$ cat config.mk
export PLATFORM = ihp-sg13g2
export DESIGN_NAME = layer_mem_arb
export DESIGN_NICKNAME = d
export VERILOG_FILES = /design/src/rtl/layer_mem_arb_pkg.sv /design/src/rtl/layer_mem_rtag.sv /design/src/rtl/layer_mem_arb.sv
export SDC_FILE = /design/constraint.sdc
export NUM_CORES = 1
export LEC_CHECK = 0
export BUFFER_PORTS_ARGS = -buffer_cell sg13g2_buf_4
export CORE_MARGIN = 20
export CORE_UTILIZATION = 39
export CTS_CLUSTER_SIZE = 6
export DETAILED_ROUTE_END_ITERATION = 7
export PLACE_DENSITY_LB_ADDON = 0.08
export SKIP_LAST_GASP = 1
export SLEW_MARGIN = 20
export SYNTH_ARGS = -nofsm -noshare
export SYNTH_HDL_FRONTEND = slang
export SYNTH_SLANG_ARGS = --single-unit
$ cat constraint.sdc
create_clock -name clk -period 5.1 [get_ports clk]
set_input_delay 1.02 -clock clk [delete_from_list [all_inputs] [get_ports clk]]
set_output_delay 1.02 -clock clk [all_outputs]
set_load 0.01 [all_outputs]
$ cat src/rtl/layer_mem_arb_pkg.sv
// Shared definitions for the layer memory arbiter, the conv engine and the host readout.
package layer_mem_arb_pkg;

    localparam int ADDR_W       = 12;
    localparam int DATA_W       = 13;
    localparam int MAX_HOLD_DEF = 16;

    typedef enum logic [1:0] {
        IDLE = 2'd0,
        OWN0 = 2'd1,
        OWN1 = 2'd2
    } arb_state_t;

endpackage

$ cat src/rtl/layer_mem_rtag.sv
// Read return path: carries {valid, requester id} alongside each read and routes cdata_rd back.
module layer_mem_rtag
    import layer_mem_arb_pkg::*;
(
    input  logic              clk,
    input  logic              reset,
    input  logic              vld_p0,
    input  logic              id_p0,
    input  logic [DATA_W-1:0] cdata_rd,
    output logic              rvalid0,
    output logic              rvalid1,
    output logic [DATA_W-1:0] rdata0,
    output logic [DATA_W-1:0] rdata1
);

    logic vld_p1, id_p1;
    logic vld_p2, id_p2;

    // p0 -> p1: read strobe cycle; p1 -> p2: memory data cycle
    always_ff @(posedge clk or posedge reset) begin
        if (reset) begin
            vld_p1 <= 1'b0;
            id_p1  <= 1'b0;
            vld_p2 <= 1'b0;
            id_p2  <= 1'b0;
        end else begin
            vld_p1 <= vld_p0;
            id_p1  <= id_p0;
            vld_p2 <= vld_p1;
            id_p2  <= id_p1;
        end
    end

    assign rvalid0 = vld_p2 & ~id_p2;
    assign rvalid1 = vld_p2 &  id_p2;
    assign rdata0  = rvalid0 ? cdata_rd : '0;
    assign rdata1  = rvalid1 ? cdata_rd : '0;

endmodule

$ cat src/rtl/layer_mem_arb.sv
// Two-requester arbiter for the layer memory: conv engine (0) vs host readout (1), burst lock with bounded hold.
module layer_mem_arb
    import layer_mem_arb_pkg::*;
#(
    parameter int MAX_HOLD = MAX_HOLD_DEF
) (
    input  logic              clk,
    input  logic              reset,
    input  logic              req0,
    input  logic              req1,
    input  logic              lock0,
    input  logic              lock1,
    input  logic              we0,
    input  logic              we1,
    input  logic              sel0,
    input  logic              sel1,
    input  logic [ADDR_W-1:0] addr0,
    input  logic [ADDR_W-1:0] addr1,
    input  logic [DATA_W-1:0] wdata0,
    input  logic [DATA_W-1:0] wdata1,
    output logic              gnt0,
    output logic              gnt1,
    output logic              rvalid0,
    output logic              rvalid1,
    output logic [DATA_W-1:0] rdata0,
    output logic [DATA_W-1:0] rdata1,
    output logic              cwr,
    output logic [ADDR_W-1:0] caddr_wr,
    output logic [DATA_W-1:0] cdata_wr,
    output logic              crd,
    output logic [ADDR_W-1:0] caddr_rd,
    input  logic [DATA_W-1:0] cdata_rd,
    output logic              csel
);

    localparam int CNT_W = $clog2(MAX_HOLD + 1);

    arb_state_t       state, state_nxt;
    logic             last_owner, last_owner_nxt;
    logic [CNT_W-1:0] hold_cnt, hold_cnt_nxt;
    logic [CNT_W-1:0] hold_inc;
    logic             hold_room;
    logic             g0, g1;

    assign hold_room = (hold_cnt < CNT_W'(MAX_HOLD));
    assign hold_inc  = (hold_cnt == CNT_W'(MAX_HOLD)) ? hold_cnt : hold_cnt + CNT_W'(1);

    // The hold limit only bites when the other side is waiting
    always_comb begin
        g0             = 1'b0;
        g1             = 1'b0;
        state_nxt      = IDLE;
        last_owner_nxt = last_owner;
        hold_cnt_nxt   = '0;
        case (state)
            OWN0: begin
                if (req0 && lock0 && (hold_room || !req1)) g0 = 1'b1;
                else if (req1)                             g1 = 1'b1;
                else if (req0)                             g0 = 1'b1;
            end
            OWN1: begin
                if (req1 && lock1 && (hold_room || !req0)) g1 = 1'b1;
                else if (req0)                             g0 = 1'b1;
                else if (req1)                             g1 = 1'b1;
            end
            default: begin
                if (req0 && req1) begin
                    g0 = last_owner;
                    g1 = ~last_owner;
                end else begin
                    g0 = req0;
                    g1 = req1;
                end
            end
        endcase
        if (g0) begin
            state_nxt      = OWN0;
            last_owner_nxt = 1'b0;
            hold_cnt_nxt   = (state == OWN0) ? hold_inc : CNT_W'(1);
        end else if (g1) begin
            state_nxt      = OWN1;
            last_owner_nxt = 1'b1;
            hold_cnt_nxt   = (state == OWN1) ? hold_inc : CNT_W'(1);
        end
    end

    always_ff @(posedge clk or posedge reset) begin
        if (reset) begin
            state      <= IDLE;
            last_owner <= 1'b1;
            hold_cnt   <= '0;
        end else begin
            state      <= state_nxt;
            last_owner <= last_owner_nxt;
            hold_cnt   <= hold_cnt_nxt;
        end
    end

    assign gnt0 = g0 & ~reset;
    assign gnt1 = g1 & ~reset;

    logic              acc_p0, wr_p0, rd_p0, sel_p0;
    logic [ADDR_W-1:0] addr_p0;
    logic [DATA_W-1:0] wdata_p0;

    assign acc_p0   = (req0 & gnt0) | (req1 & gnt1);
    assign wr_p0    = acc_p0 & (gnt1 ? we1 : we0);
    assign rd_p0    = acc_p0 & ~(gnt1 ? we1 : we0);
    assign sel_p0   = gnt1 ? sel1 : sel0;
    assign addr_p0  = gnt1 ? addr1 : addr0;
    assign wdata_p0 = gnt1 ? wdata1 : wdata0;

    // p0 -> p1: accepted access becomes a memory strobe
    always_ff @(posedge clk or posedge reset) begin
        if (reset) begin
            cwr      <= 1'b0;
            crd      <= 1'b0;
            csel     <= 1'b0;
            caddr_wr <= '0;
            cdata_wr <= '0;
            caddr_rd <= '0;
        end else begin
            cwr <= wr_p0;
            crd <= rd_p0;
            if (acc_p0) csel <= sel_p0;
            if (wr_p0) begin
                caddr_wr <= addr_p0;
                cdata_wr <= wdata_p0;
            end
            if (rd_p0) caddr_rd <= addr_p0;
        end
    end

    layer_mem_rtag u_rtag (
        .clk      (clk),
        .reset    (reset),
        .vld_p0   (rd_p0),
        .id_p0    (gnt1),
        .cdata_rd (cdata_rd),
        .rvalid0  (rvalid0),
        .rvalid1  (rvalid1),
        .rdata0   (rdata0),
        .rdata1   (rdata1)
    );

endmodule

## Word level (Yosys, flattened, before mapping)

Cells that the tools add are included.

- Output and inout bits: 70
- RAM bits: 0
- Input bits: 73
- Bits in latches: 0
- ROM bits: 0
- Register bits: 51
- Memories kept: 0

- Multipliers: 0
- Div/mod/pow operators: 0
- Equal/unequal tests: 3
- Reductions and logical operators: 10
- $add $sub $neg: 1
- Magnitude comparators: 1
- Bitwise logic cells: 13
- Muxes and demuxes: 27
- Shifts and indexed selects: 0

Operators by type and width:

| kind | number |
|---|---|
| $mux 13 | 3 |
| $mux 5 | 5 |
| $mux 1 | 14 |
| $mux 12 | 1 |
| $and 1x1->1 | 8 |
| $add 5x1->5 const B | 1 |
| $eq 5x5->1 const B | 1 |
| $logic_and 1x1->1 | 5 |
| $lt 5x5->1 const B | 1 |
| $mux 2 | 2 |
| $not 1->1 | 4 |
| $pmux 1 s2 | 2 |
| $eq 2x1->1 const B | 1 |
| $eq 2x2->1 const B | 1 |
| $logic_not 1->1 | 2 |
| $logic_or 1x1->1 | 2 |
| $reduce_bool 2->1 | 1 |
| $or 1x1->1 | 1 |

## Longest topological paths before layout

Gate-level depths: netlist of run 1.

- Word-level depth: 9
- Depth in mapped cells: 9
- Mapped depth without buffers: 7

## Cells and area by module

A second synthesis of run 1 with hierarchy kept.

- Cells, all modules: 279
- Area total of the unflattened synthesis: 4665.1 sq um

By module, submodules not included:

| module | cells each | times used | area each (sq um) |
|---|---|---|---|
| layer_mem_arb | 244 | 1 | 4158.9 |
| layer_mem_rtag | 35 | 1 | 506.2 |

## Worst setup path before layout of run 1

No wires, ideal clock.

- Path type: in2out
- From: input port reset
- To: output port gnt1
- Path buffers: 2
- Data arrival time: 2.391 ns
- Stages: 5
- Path slack: 1.689 ns
- Cell sequence: inv_1 > nand2_1 > a21oi_2 > buf_2 > buf_4

- Word-level cells in the longest chain between the ends: 2

Ends and longest elaborated chain:

| element | RTL line | RTL |
|---|---|---|
| start, declared | layer_mem_arb.sv:8 | `input logic reset,` |
| $not 1->1 | layer_mem_arb.sv:100 | `assign gnt1 = g1 & ~reset;` |
| $and 1x1->1 | layer_mem_arb.sv:100 |  |
| end, declared | layer_mem_arb.sv:22 | `output logic gnt1,` |

Every way passes these cells.

## Final worst setup path of run 1

Ends and elaborated chain as after synthesis.

==> metrics.md, run 1 <==
| Metric | Value |
|---|---|
| Status | completed |
| # Post-CTS Setup Buffers | 0 |
| Top cell by count, worst path | buf_4 |
| Net count, final | 512 |
| Clock edge transition at the registers on the reported setup and hold paths | 50 ps |
| Core Area | 11000 sq um |
| FMAX | 0.342 GHz |
| Final setup violation count | 0 |
| Clk buf depth | 2 |
| Tapcells inserted | 0 |
| Setup Crit Path Kind | input pin to output port |
| RSZ-0062 raised after global routing | false |
| First-pass GRT wire length | 17600 microns |
| Root Driver | buf_4 |
| Highest metal used | Metal4 |
| WP buf/inv | 4 |
| Count leader, synth | dfrbpq_1 |
| Placed Instances | 428 |
| DRC viols | 0 |
| CP top delay family | buffers and inverters |
| Final GP Congestion | 0.573 |
| CP max FO | 8 |
| Ant. Diodes | 0 |
| Die area | 22000 sq um |
| Die Span Y | 148 microns |
| Syn Nets | 351 |
| Largest net degree at the start of global routing | 9 |
| Cells after Synth | 278 |
| Post-CTS Hold Buffers | 0 |
| Min Tclk post-route | 2920 ps |
| Grt total ovfl | 0 |
| Clk Latency, worst-skew pair | 230 ps |
| Worst path slowest cell | buf_1 |
| Layout area overhead | 47.3% |
| Max-Cap Viols | 0 |
| Routed wl Metal4 | 27 microns |
| Clock sinks | 51 |
| Final Cycle Share | 0.573 |
| Clk_skew | 3.83 ps |
| GRT Total Usage | 0.0737 |
| Post-synth top area cell | dfrbpq_1 |
| CP max stage delay | 250 ps |
| Seq/Total Area, Yosys | 0.545 |
| Avg Vias per Cell | 5.21 |
| Vias | 2302 |
| Metal3 routed WL | 5450 microns |
| Violation count after the first detailed-route iteration | 91 |
| Crit start category | input pin |
| Detailed Place HPWL | 10200 microns |
| Mapped Area | 4590 sq um |
| Layout fillers | 577 |
| Hold crit path type | register to register |
| Leading register cell type out of synthesis | dfrbpq_1 |
| Largest cells by area after synthesis | dfrbpq_1 (54%), a22oi_1 (9.5%), inv_1 (5.6%), and2_1 (5.5%), nand2b_1 (5.3%) |
| Critical Path AT | 1900 ps |
| Slew @ Worst Pin | 305 ps |
| TritonCTS clock tree | built |
| Die Wd | 148 microns |
| P_leak | 323 nW |
| Number of global-route vias before repair | 2513 |
| CTS resizes | 0 |
| Synth cell types | 27 |
| Worst path cell trace | buf_4 > inv_1 > buf_1 > nand2_1 > a21oi_2 > buf_4 |
| Number of CTS-inserted buffers | 9 |
| Detailed Route WL | 11900 microns |
| Average size of a mapped cell | 16.5 sq um |
| Row count | 27 |
| TritonRoute pass-1 iters | 4 |
| Routed WL per cell | 27.0 microns |
| Max-fanout violation count | 0 |
| H-tree depth | 3 |
| Finished Layout Cells | 442 |
| Final Max Slew Viols | 0 |
| Worst Path Required | 4080 ps |
| Yosys reg bits | 51 |
| Initial antenna violation count | 0 |
| Initial Util | 0.416 |
| Yosys warnings | 1 |
| Relative slew slack | 0.878 |
| Io pins | 143 |
| Design Power | 0.00143 W |
| Port buffer count | 142 |
| Number of routed nets with antenna violations | 0 |
| Synth top cells by count | dfrbpq_1 (51), inv_1 (47), a22oi_1 (40), and2_1 (28), nand2b_1 (27) |
| Final hold vios | 0 |
| CP Capture Type | output port |
| Share of cells above drive strength 1 | 0.351 |
| WL Metal2 | 6460 microns |
| Setup TNS Final | 0 ps |
| Power per cell area | 211 nW/um^2 |
| Worst VDD drop | 2350 uV |
| Post-synth top area share | 0.545 |
[cell type report]
cell class,instances,area [sq um],share of cell area
clock inverter,5,27.2,0.00403
clock buffer,9,131,0.0193
inverter,48,267,0.0395
sequential,51,2500,0.370
multi-input combinational,163,1600,0.237
timing repair buffer,166,2240,0.331
[registers in the layout, indices dropped and copies added, names as in the netlist]
name,flops
u_rtag.id_p2,1
u_rtag.id_p1,1
u_rtag.vld_p1,1
csel,1
cwr,1
hold_cnt,5
cdata_wr,13
state,2
caddr_rd,12
last_owner,1
caddr_wr,12
u_rtag.vld_p2,1
[cells by family (layout without fill, tap and decap cells)]
| group | Yosys count | in the layout | synth area share |
|---|---|---|---|
| compound gates | 75 | 75 | 0.168 |
| flops | 51 | 51 | 0.545 |
| simple gates | 83 | 83 | 0.165 |
| xor+xnor | 5 | 5 | 0.0158 |
| buf+inv | 64 | 228 | 0.107 |
[per-layer routing]
layer,track usage,vias up
Metal3,0.122,8
Metal5,0,-
Metal2,0.179,1009
Metal1,-,1285
Metal4,0,0
[report_power, final]
| group | switching [W] | internal [W] |
|---|---|---|
| logic | 0.000213 | 0.000255 |
| clock network | 0.0000837 | 0.0000680 |
| registers | 0.0000617 | 0.000745 |
[metrics by stage]
| stage | hold slack, ps | cell area [sq um] | setup slack [ps] | util |
|---|---|---|---|---|
| after floorplan | 184 | 4590 | 1690 | - |
| after global placement | 187 | 6600 | 2190 | 0.599 |
| after detailed placement | 198 | 6600 | 2140 | 0.599 |
| after CTS | 206 | 6760 | 2170 | 0.613 |
| after global routing | 207 | 6760 | 2080 | 0.613 |
| final | 202 | 6760 | 2180 | 0.613 |
[final timing paths]
path / start / endpoint / slack (ps) / cells past startpoint
worst max-delay path: reset / gnt1 / 2180 / 6
min in group asynchronous: reset / u_rtag.id_p2 / 1130 / 2
max in group asynchronous: reset / caddr_wr[2] / 3220 / 5
worst max register to register: state[0] / cdata_wr[4] / 3170 / 9
worst min register to register: u_rtag.id_p1 / u_rtag.id_p2 / 200 / 0
worst min-delay path: u_rtag.id_p1 / u_rtag.id_p2 / 200 / 0
[cell usage in the layout, fill, tap and decap left out, types with 4 or more instances in the layout]
master / count
o21ai_1: 26
nor2_1: 5
a21oi_1: 5
a22oi_1: 40
inv_1: 52
nand3b_1: 4
dfrbpq_1: 51
nand2b_1: 27
nand2_1: 6
nand3_1: 5
buf_4: 151
and2_1: 28
buf_1: 24
Note: power is estimated with default switching activity, not from simulation.
==> run 2: changes to the inputs <==
- clock period: 5.1 -> 2.9 ns (I/O delays scaled with it)
==> run 2 against run 1 <==
Setup slack worse by 1300 ps. Critical endpoint unchanged. Sequential power is 76% higher. First-iteration DRC count is 41% higher. Power is 77% higher. Critical path type unchanged. Routed wire length is 4.6% higher. Combinational power is 77% higher. Largest cell class unchanged. Utilization is 0.066 points higher. Clock skew is 6.2 ps higher.
==> metrics.md, run 2 (same netlist as run 1, synthesis figures left out) <==
| Metric | Value |
|---|---|
| Status | completed |
| Final hold slack | 192 ps |
| TritonRoute pass-1 iters | 4 |
| Clock sinks | 51 |
| H-tree depth | 3 |
| CP max stage delay | 200 ps |
| CP max FO | 8 |
| Routed WL per cell | 28.2 microns |
| P_leak | 321 nW |
| Clk buf depth | 2 |
| Post-CTS Hold Buffers | 0 |
| Detailed Place HPWL | 10500 microns |
| Biggest register | cdata_wr |
| Share of cells above drive strength 1 | 0.350 |
| Final hold vios | 0 |
| Most frequent cells in the layout | buf_4 (151), inv_1 (52), dfrbpq_1 (51) |
| Relative slew slack | 0.873 |
| Tapcells inserted | 0 |
| Grt total ovfl | 0 |
| Clk_skew | 10.0 ps |
| Slew @ Worst Pin | 319 ps |
| Worst Path Required | 2320 ps |
| Cells on Worst Hold Path | 0 |
| Detailed Route WL | 12500 microns |
| Final GP Congestion | 0.569 |
| Vias | 2437 |
| Die area | 22000 sq um |
| Initial antenna violation count | 0 |
| Setup Crit Path Kind | input pin to output port |
| Top flop regs | cdata_wr (13), caddr_rd (12), caddr_wr (12) |
| Largest net degree at the start of global routing | 9 |
| Reg-to-Reg Start | state[0] |
| Clk Latency, worst-skew pair | 240 ps |
| R2r endpoint | caddr_wr[11] |
| Number of CTS-inserted buffers | 9 |
| Power per cell area | 373 nW/um^2 |
| Root Driver | buf_4 |
| Ant. Diodes | 0 |
| Max-Cap Viols | 0 |
| Port buffer count | 142 |
| Die Wd | 148 microns |
| Hold crit path type | register to register |
| GRT Total Usage | 0.0765 |
| Final Cycle Share | 0.681 |
| Min Tclk post-route | 1970 ps |
| Largest register FFs | 13 |
| Worst path slowest cell | buf_1 |
| Number of routed nets with antenna violations | 0 |
| Hold path endpoint | u_rtag.id_p2 |
| Final Max Slew Viols | 0 |
| Clock edge transition at the registers on the reported setup and hold paths | 60 ps |
| Avg Vias per Cell | 5.50 |
| Crit start category | input pin |
| Max-fanout violation count | 0 |
| Commonest non-fill, non-tap cell in the layout | buf_4 |
| CP Capture Type | output port |
| Critical Path AT | 1390 ps |
| FMAX | 0.507 GHz |
| Worst path cell trace | buf_4 > nor2b_1 > a221oi_1 > a21oi_2 > buf_1 > buf_4 |
| First-pass GRT wire length | 18400 microns |
| FF-to-FF setup slack | 1190 ps |
| Core Area | 11000 sq um |
| # Post-CTS Setup Buffers | 0 |
| Worst VDD drop | 3710 uV |
| Io pins | 143 |
| Top cell by count, worst path | buf_4 |
| DRC viols | 0 |
| TritonCTS clock tree | built |
| CTS resizes | 0 |
| Die Span Y | 148 microns |
| Layout area overhead | 47.4% |
| Worst Setup SP | lock1 |
| Violation count after the first detailed-route iteration | 128 |
| Setup TNS Final | 0 ps |
| Hold Crit Start | u_rtag.id_p1 |
| Initial Util | 0.416 |
| Number of global-route vias before repair | 2619 |
| Net count, final | 513 |
| Row count | 27 |
| RSZ-0062 raised after global routing | false |
| Final setup violation count | 0 |
| Reg2reg path depth | 9 |
==> run 2: cell count changes in the layout (fill, tap and decap cells not counted), sizes merged <==
cell / change
buf: +1
==> run 2: worst max-delay path, delay by kind of cell <==
| kind | cells | cell delay [ps] |
|---|---|---|
| compound gates | 2 | 290 |
| buf+inv | 3 | 420 |
| simple gates | 1 | 110 |
==> run 2: stage by stage <==
step,util,total power [W],worst slack (ps),area [sq um],instances
after floorplan,-,0.00179,369,4590,278
after global placement,0.600,0.00226,911,6610,429
after detailed placement,0.600,0.00228,827,6610,429
after CTS,0.614,0.00255,924,6770,443
after global routing,0.614,0.00266,837,6770,443
final,0.614,0.00253,926,6770,443
==> run 2: how the worst max path moves through the flow <==
stage	to	slack (ps)	depth (start not counted)
global route	gnt1	840	6
detailed placement	caddr_wr[0]	830	10
global placement	caddr_wr[10]	910	9
floorplan	gnt1	370	5
finish	gnt1	930	6
CTS	gnt1	920	6
==> run 2: area by class of cell <==
cell class | instances | area (sq um)
Clock buffer | 9 | 131
Clock inverter | 5 | 27.2
Fill cell | 584 | 4260
Inverter | 48 | 267
Multi-Input combinational cell | 163 | 1600
Sequential cell | 51 | 2500
Timing Repair Buffer | 167 | 2240
==> run 2: power breakdown <==
| part | internal, W | switching (W) | total [W] |
|---|---|---|---|
| logic | 0.000449 | 0.000378 | 0.000828 |
| registers | 0.00131 | 0.000111 | 0.00142 |
| clock network | 0.000120 | 0.000156 | 0.000276 |
| total | 0.00188 | 0.000646 | 0.00253 |
==> run 2: layer usage <==
metal / up-vias / routed length (microns) / track usage
Metal5: - / 0 / 0
Metal4: 0 / 149 / 0
Metal3: 37 / 5780 / 0.124
Metal2: 1107 / 6560 / 0.190
Metal1: 1293 / - / -
==> run 3: changes to the inputs <==
- clock period: 2.9 -> 1.66 ns (I/O delays scaled with it)
==> run 3 against run 2 <==
Largest cell class unchanged. Highest routed layer unchanged. Critical endpoint unchanged. Power rose by 75%. Critical path type is now register to output port. Clock power up 70%. Utilization rose by 1.3 points. Non-clock buffer count is 14 higher.
==> metrics.md, run 3 (same netlist as run 1, synthesis figures left out) <==
| Metric | Value |
|---|---|
| Power per cell area | 641 nW/um^2 |
| Vias | 2434 |
| WP buf/inv | 3 |
| Largest net degree at the start of global routing | 9 |
| Top flop regs | cdata_wr (13), caddr_rd (12), caddr_wr (12) |
| TritonRoute pass-1 iters | 5 |
| Layout fillers | 587 |
| Clk_skew | 3.72 ps |
| Final GP Congestion | 0.576 |
| Setup Crit Path Kind | register to output port |
| Final Max Slew Viols | 0 |
| Io pins | 143 |
| Worst path slowest cell | dfrbpq_1 |
| Final hold vios | 0 |
| Critical Path AT | 1210 ps |
| Worst Path Required | 1330 ps |
| Final Cycle Share | 0.931 |
| FMAX | 0.647 GHz |
| Avg Vias per Cell | 5.33 |
| Row count | 27 |
| FF/Latch Area | 2500 sq um |
| Final setup violation count | 0 |
| Number of CTS-inserted buffers | 9 |
| Violation count after the first detailed-route iteration | 134 |
| Hold crit path type | register to register |
| Status | completed |
| CP Capture Type | output port |
| Tapcells inserted | 0 |
| Detailed Place HPWL | 10300 microns |
| Biggest register | cdata_wr |
| Min Tclk post-route | 1550 ps |
| Die area | 22000 sq um |
| Largest register FFs | 13 |
| Grt total ovfl | 0 |
| Max-Cap Viols | 0 |
| Setup TNS Final | 0 ps |
| Port buffer count | 142 |
| Initial antenna violation count | 0 |
| GRT Total Usage | 0.0756 |
| Max-fanout violation count | 0 |
| Clock sinks | 51 |
| H-tree depth | 3 |
| TritonCTS clock tree | built |
| Commonest non-fill, non-tap cell in the layout | buf_4 |
| Routed WL per cell | 26.7 microns |
| Die Wd | 148 microns |
| Slew @ Worst Pin | 239 ps |
| Number of global-route vias before repair | 2541 |
| Placed Instances | 438 |
| Area of the multi-input gates | 1600 sq um |
| CP max stage delay | 230 ps |
| Layout area overhead | 50.7% |
| Worst VDD drop | 17600 uV |
| CP top delay family | compound AO/OA/AOI/OAI gates |
| Number of routed nets with antenna violations | 0 |
| Detailed Route WL | 12200 microns |
| Most frequent cells in the layout | buf_4 (153), inv_1 (51), dfrbpq_1 (51) |
| Initial Util | 0.416 |
| CTS resizes | 0 |
| Net count, final | 527 |
| Clk Latency, worst-skew pair | 230 ps |
| Clock edge transition at the registers on the reported setup and hold paths | 50 ps |
| DRC viols | 0 |
| Relative slew slack | 0.904 |
| Share of cells above drive strength 1 | 0.363 |
| Clk buf depth | 2 |
| Final core occ | 0.627 |
| Worst path cell trace | xnor2_1 > a221oi_1 > a21oi_2 > buf_4 > buf_4 > buf_4 |
| Root Driver | buf_4 |
| Core Area | 11000 sq um |
| CP max FO | 7 |
| First-pass GRT wire length | 18200 microns |
| Die Span Y | 148 microns |
| Finished Layout Cells | 457 |
| Top cell by count, worst path | buf_4 |
| Crit start category | register |
| Ant. Diodes | 0 |
| P_leak | 313 nW |
==> run 3: worst reg2reg max path: cells and delay by family (launching register included) <==
family                    cells  stage delay [ps]
DFF                           1              230
buffers and inverters         2              300
xor gates and xnor gates      1              140
AOI/OAI and AO/OA             4              630
and+or+nand+nor               1               80
==> run 3: per-stage QoR <==
stage                     hold WS [ps]  power, W  cell area [sq um]  setup WS (ps)
final                              200   0.00443               6910            115
after global routing               206   0.00469               6910          -2.89
after CTS                          197   0.00446               6880           48.2
after detailed placement           185   0.00400               6720            105
after global placement             184   0.00398               6720            127
after floorplan                    184   0.00312               4590           62.0
==> run 3: where the power goes <==
part / total [W] / switching (W) / internal, W
clock network: 0.000469 / 0.000260 / 0.000209
logic: 0.00148 / 0.000661 / 0.000822
registers: 0.00248 / 0.000188 / 0.00229
total: 0.00443 / 0.00111 / 0.00332
==> run 3: worst paths after layout <==
path,from,end,slack (ps),depth (start not counted)
min,u_rtag.id_p1,u_rtag.id_p2,200,0
min reg2reg,u_rtag.id_p1,u_rtag.id_p2,200,0
min in group asynchronous,reset,caddr_wr[9],540,3
max,state[0],gnt1,110,6
max reg2reg,state[0],cdata_wr[3],180,8
max in group asynchronous,reset,caddr_rd[6],560,5
==> run 3: layout make-up <==
type | count | share of cell area
Sequential cell | 51 | 0.361
Timing Repair Buffer | 181 | 0.345
Multi-Input combinational cell | 163 | 0.231
Inverter | 48 | 0.0388
Clock buffer | 9 | 0.0189
Clock inverter | 5 | 0.00394
==> run 3: routing by layer <==
layer / wire length, microns / global-route usage / up-vias / share of wire
Metal5: 0 / 0 / - / 0
Metal4: 161 / 0 / 0 / 0.013
Metal3: 5540 / 0.122 / 34 / 0.45
Metal2: 6510 / 0.188 / 1084 / 0.53
Metal1: - / - / 1316 / -
==> run 3: repair_timing <==
action                     4_1_cts  5_1_grt
hold buffers                     0        0
setup buffers                    0        5
setup endpoints to repair        0        1
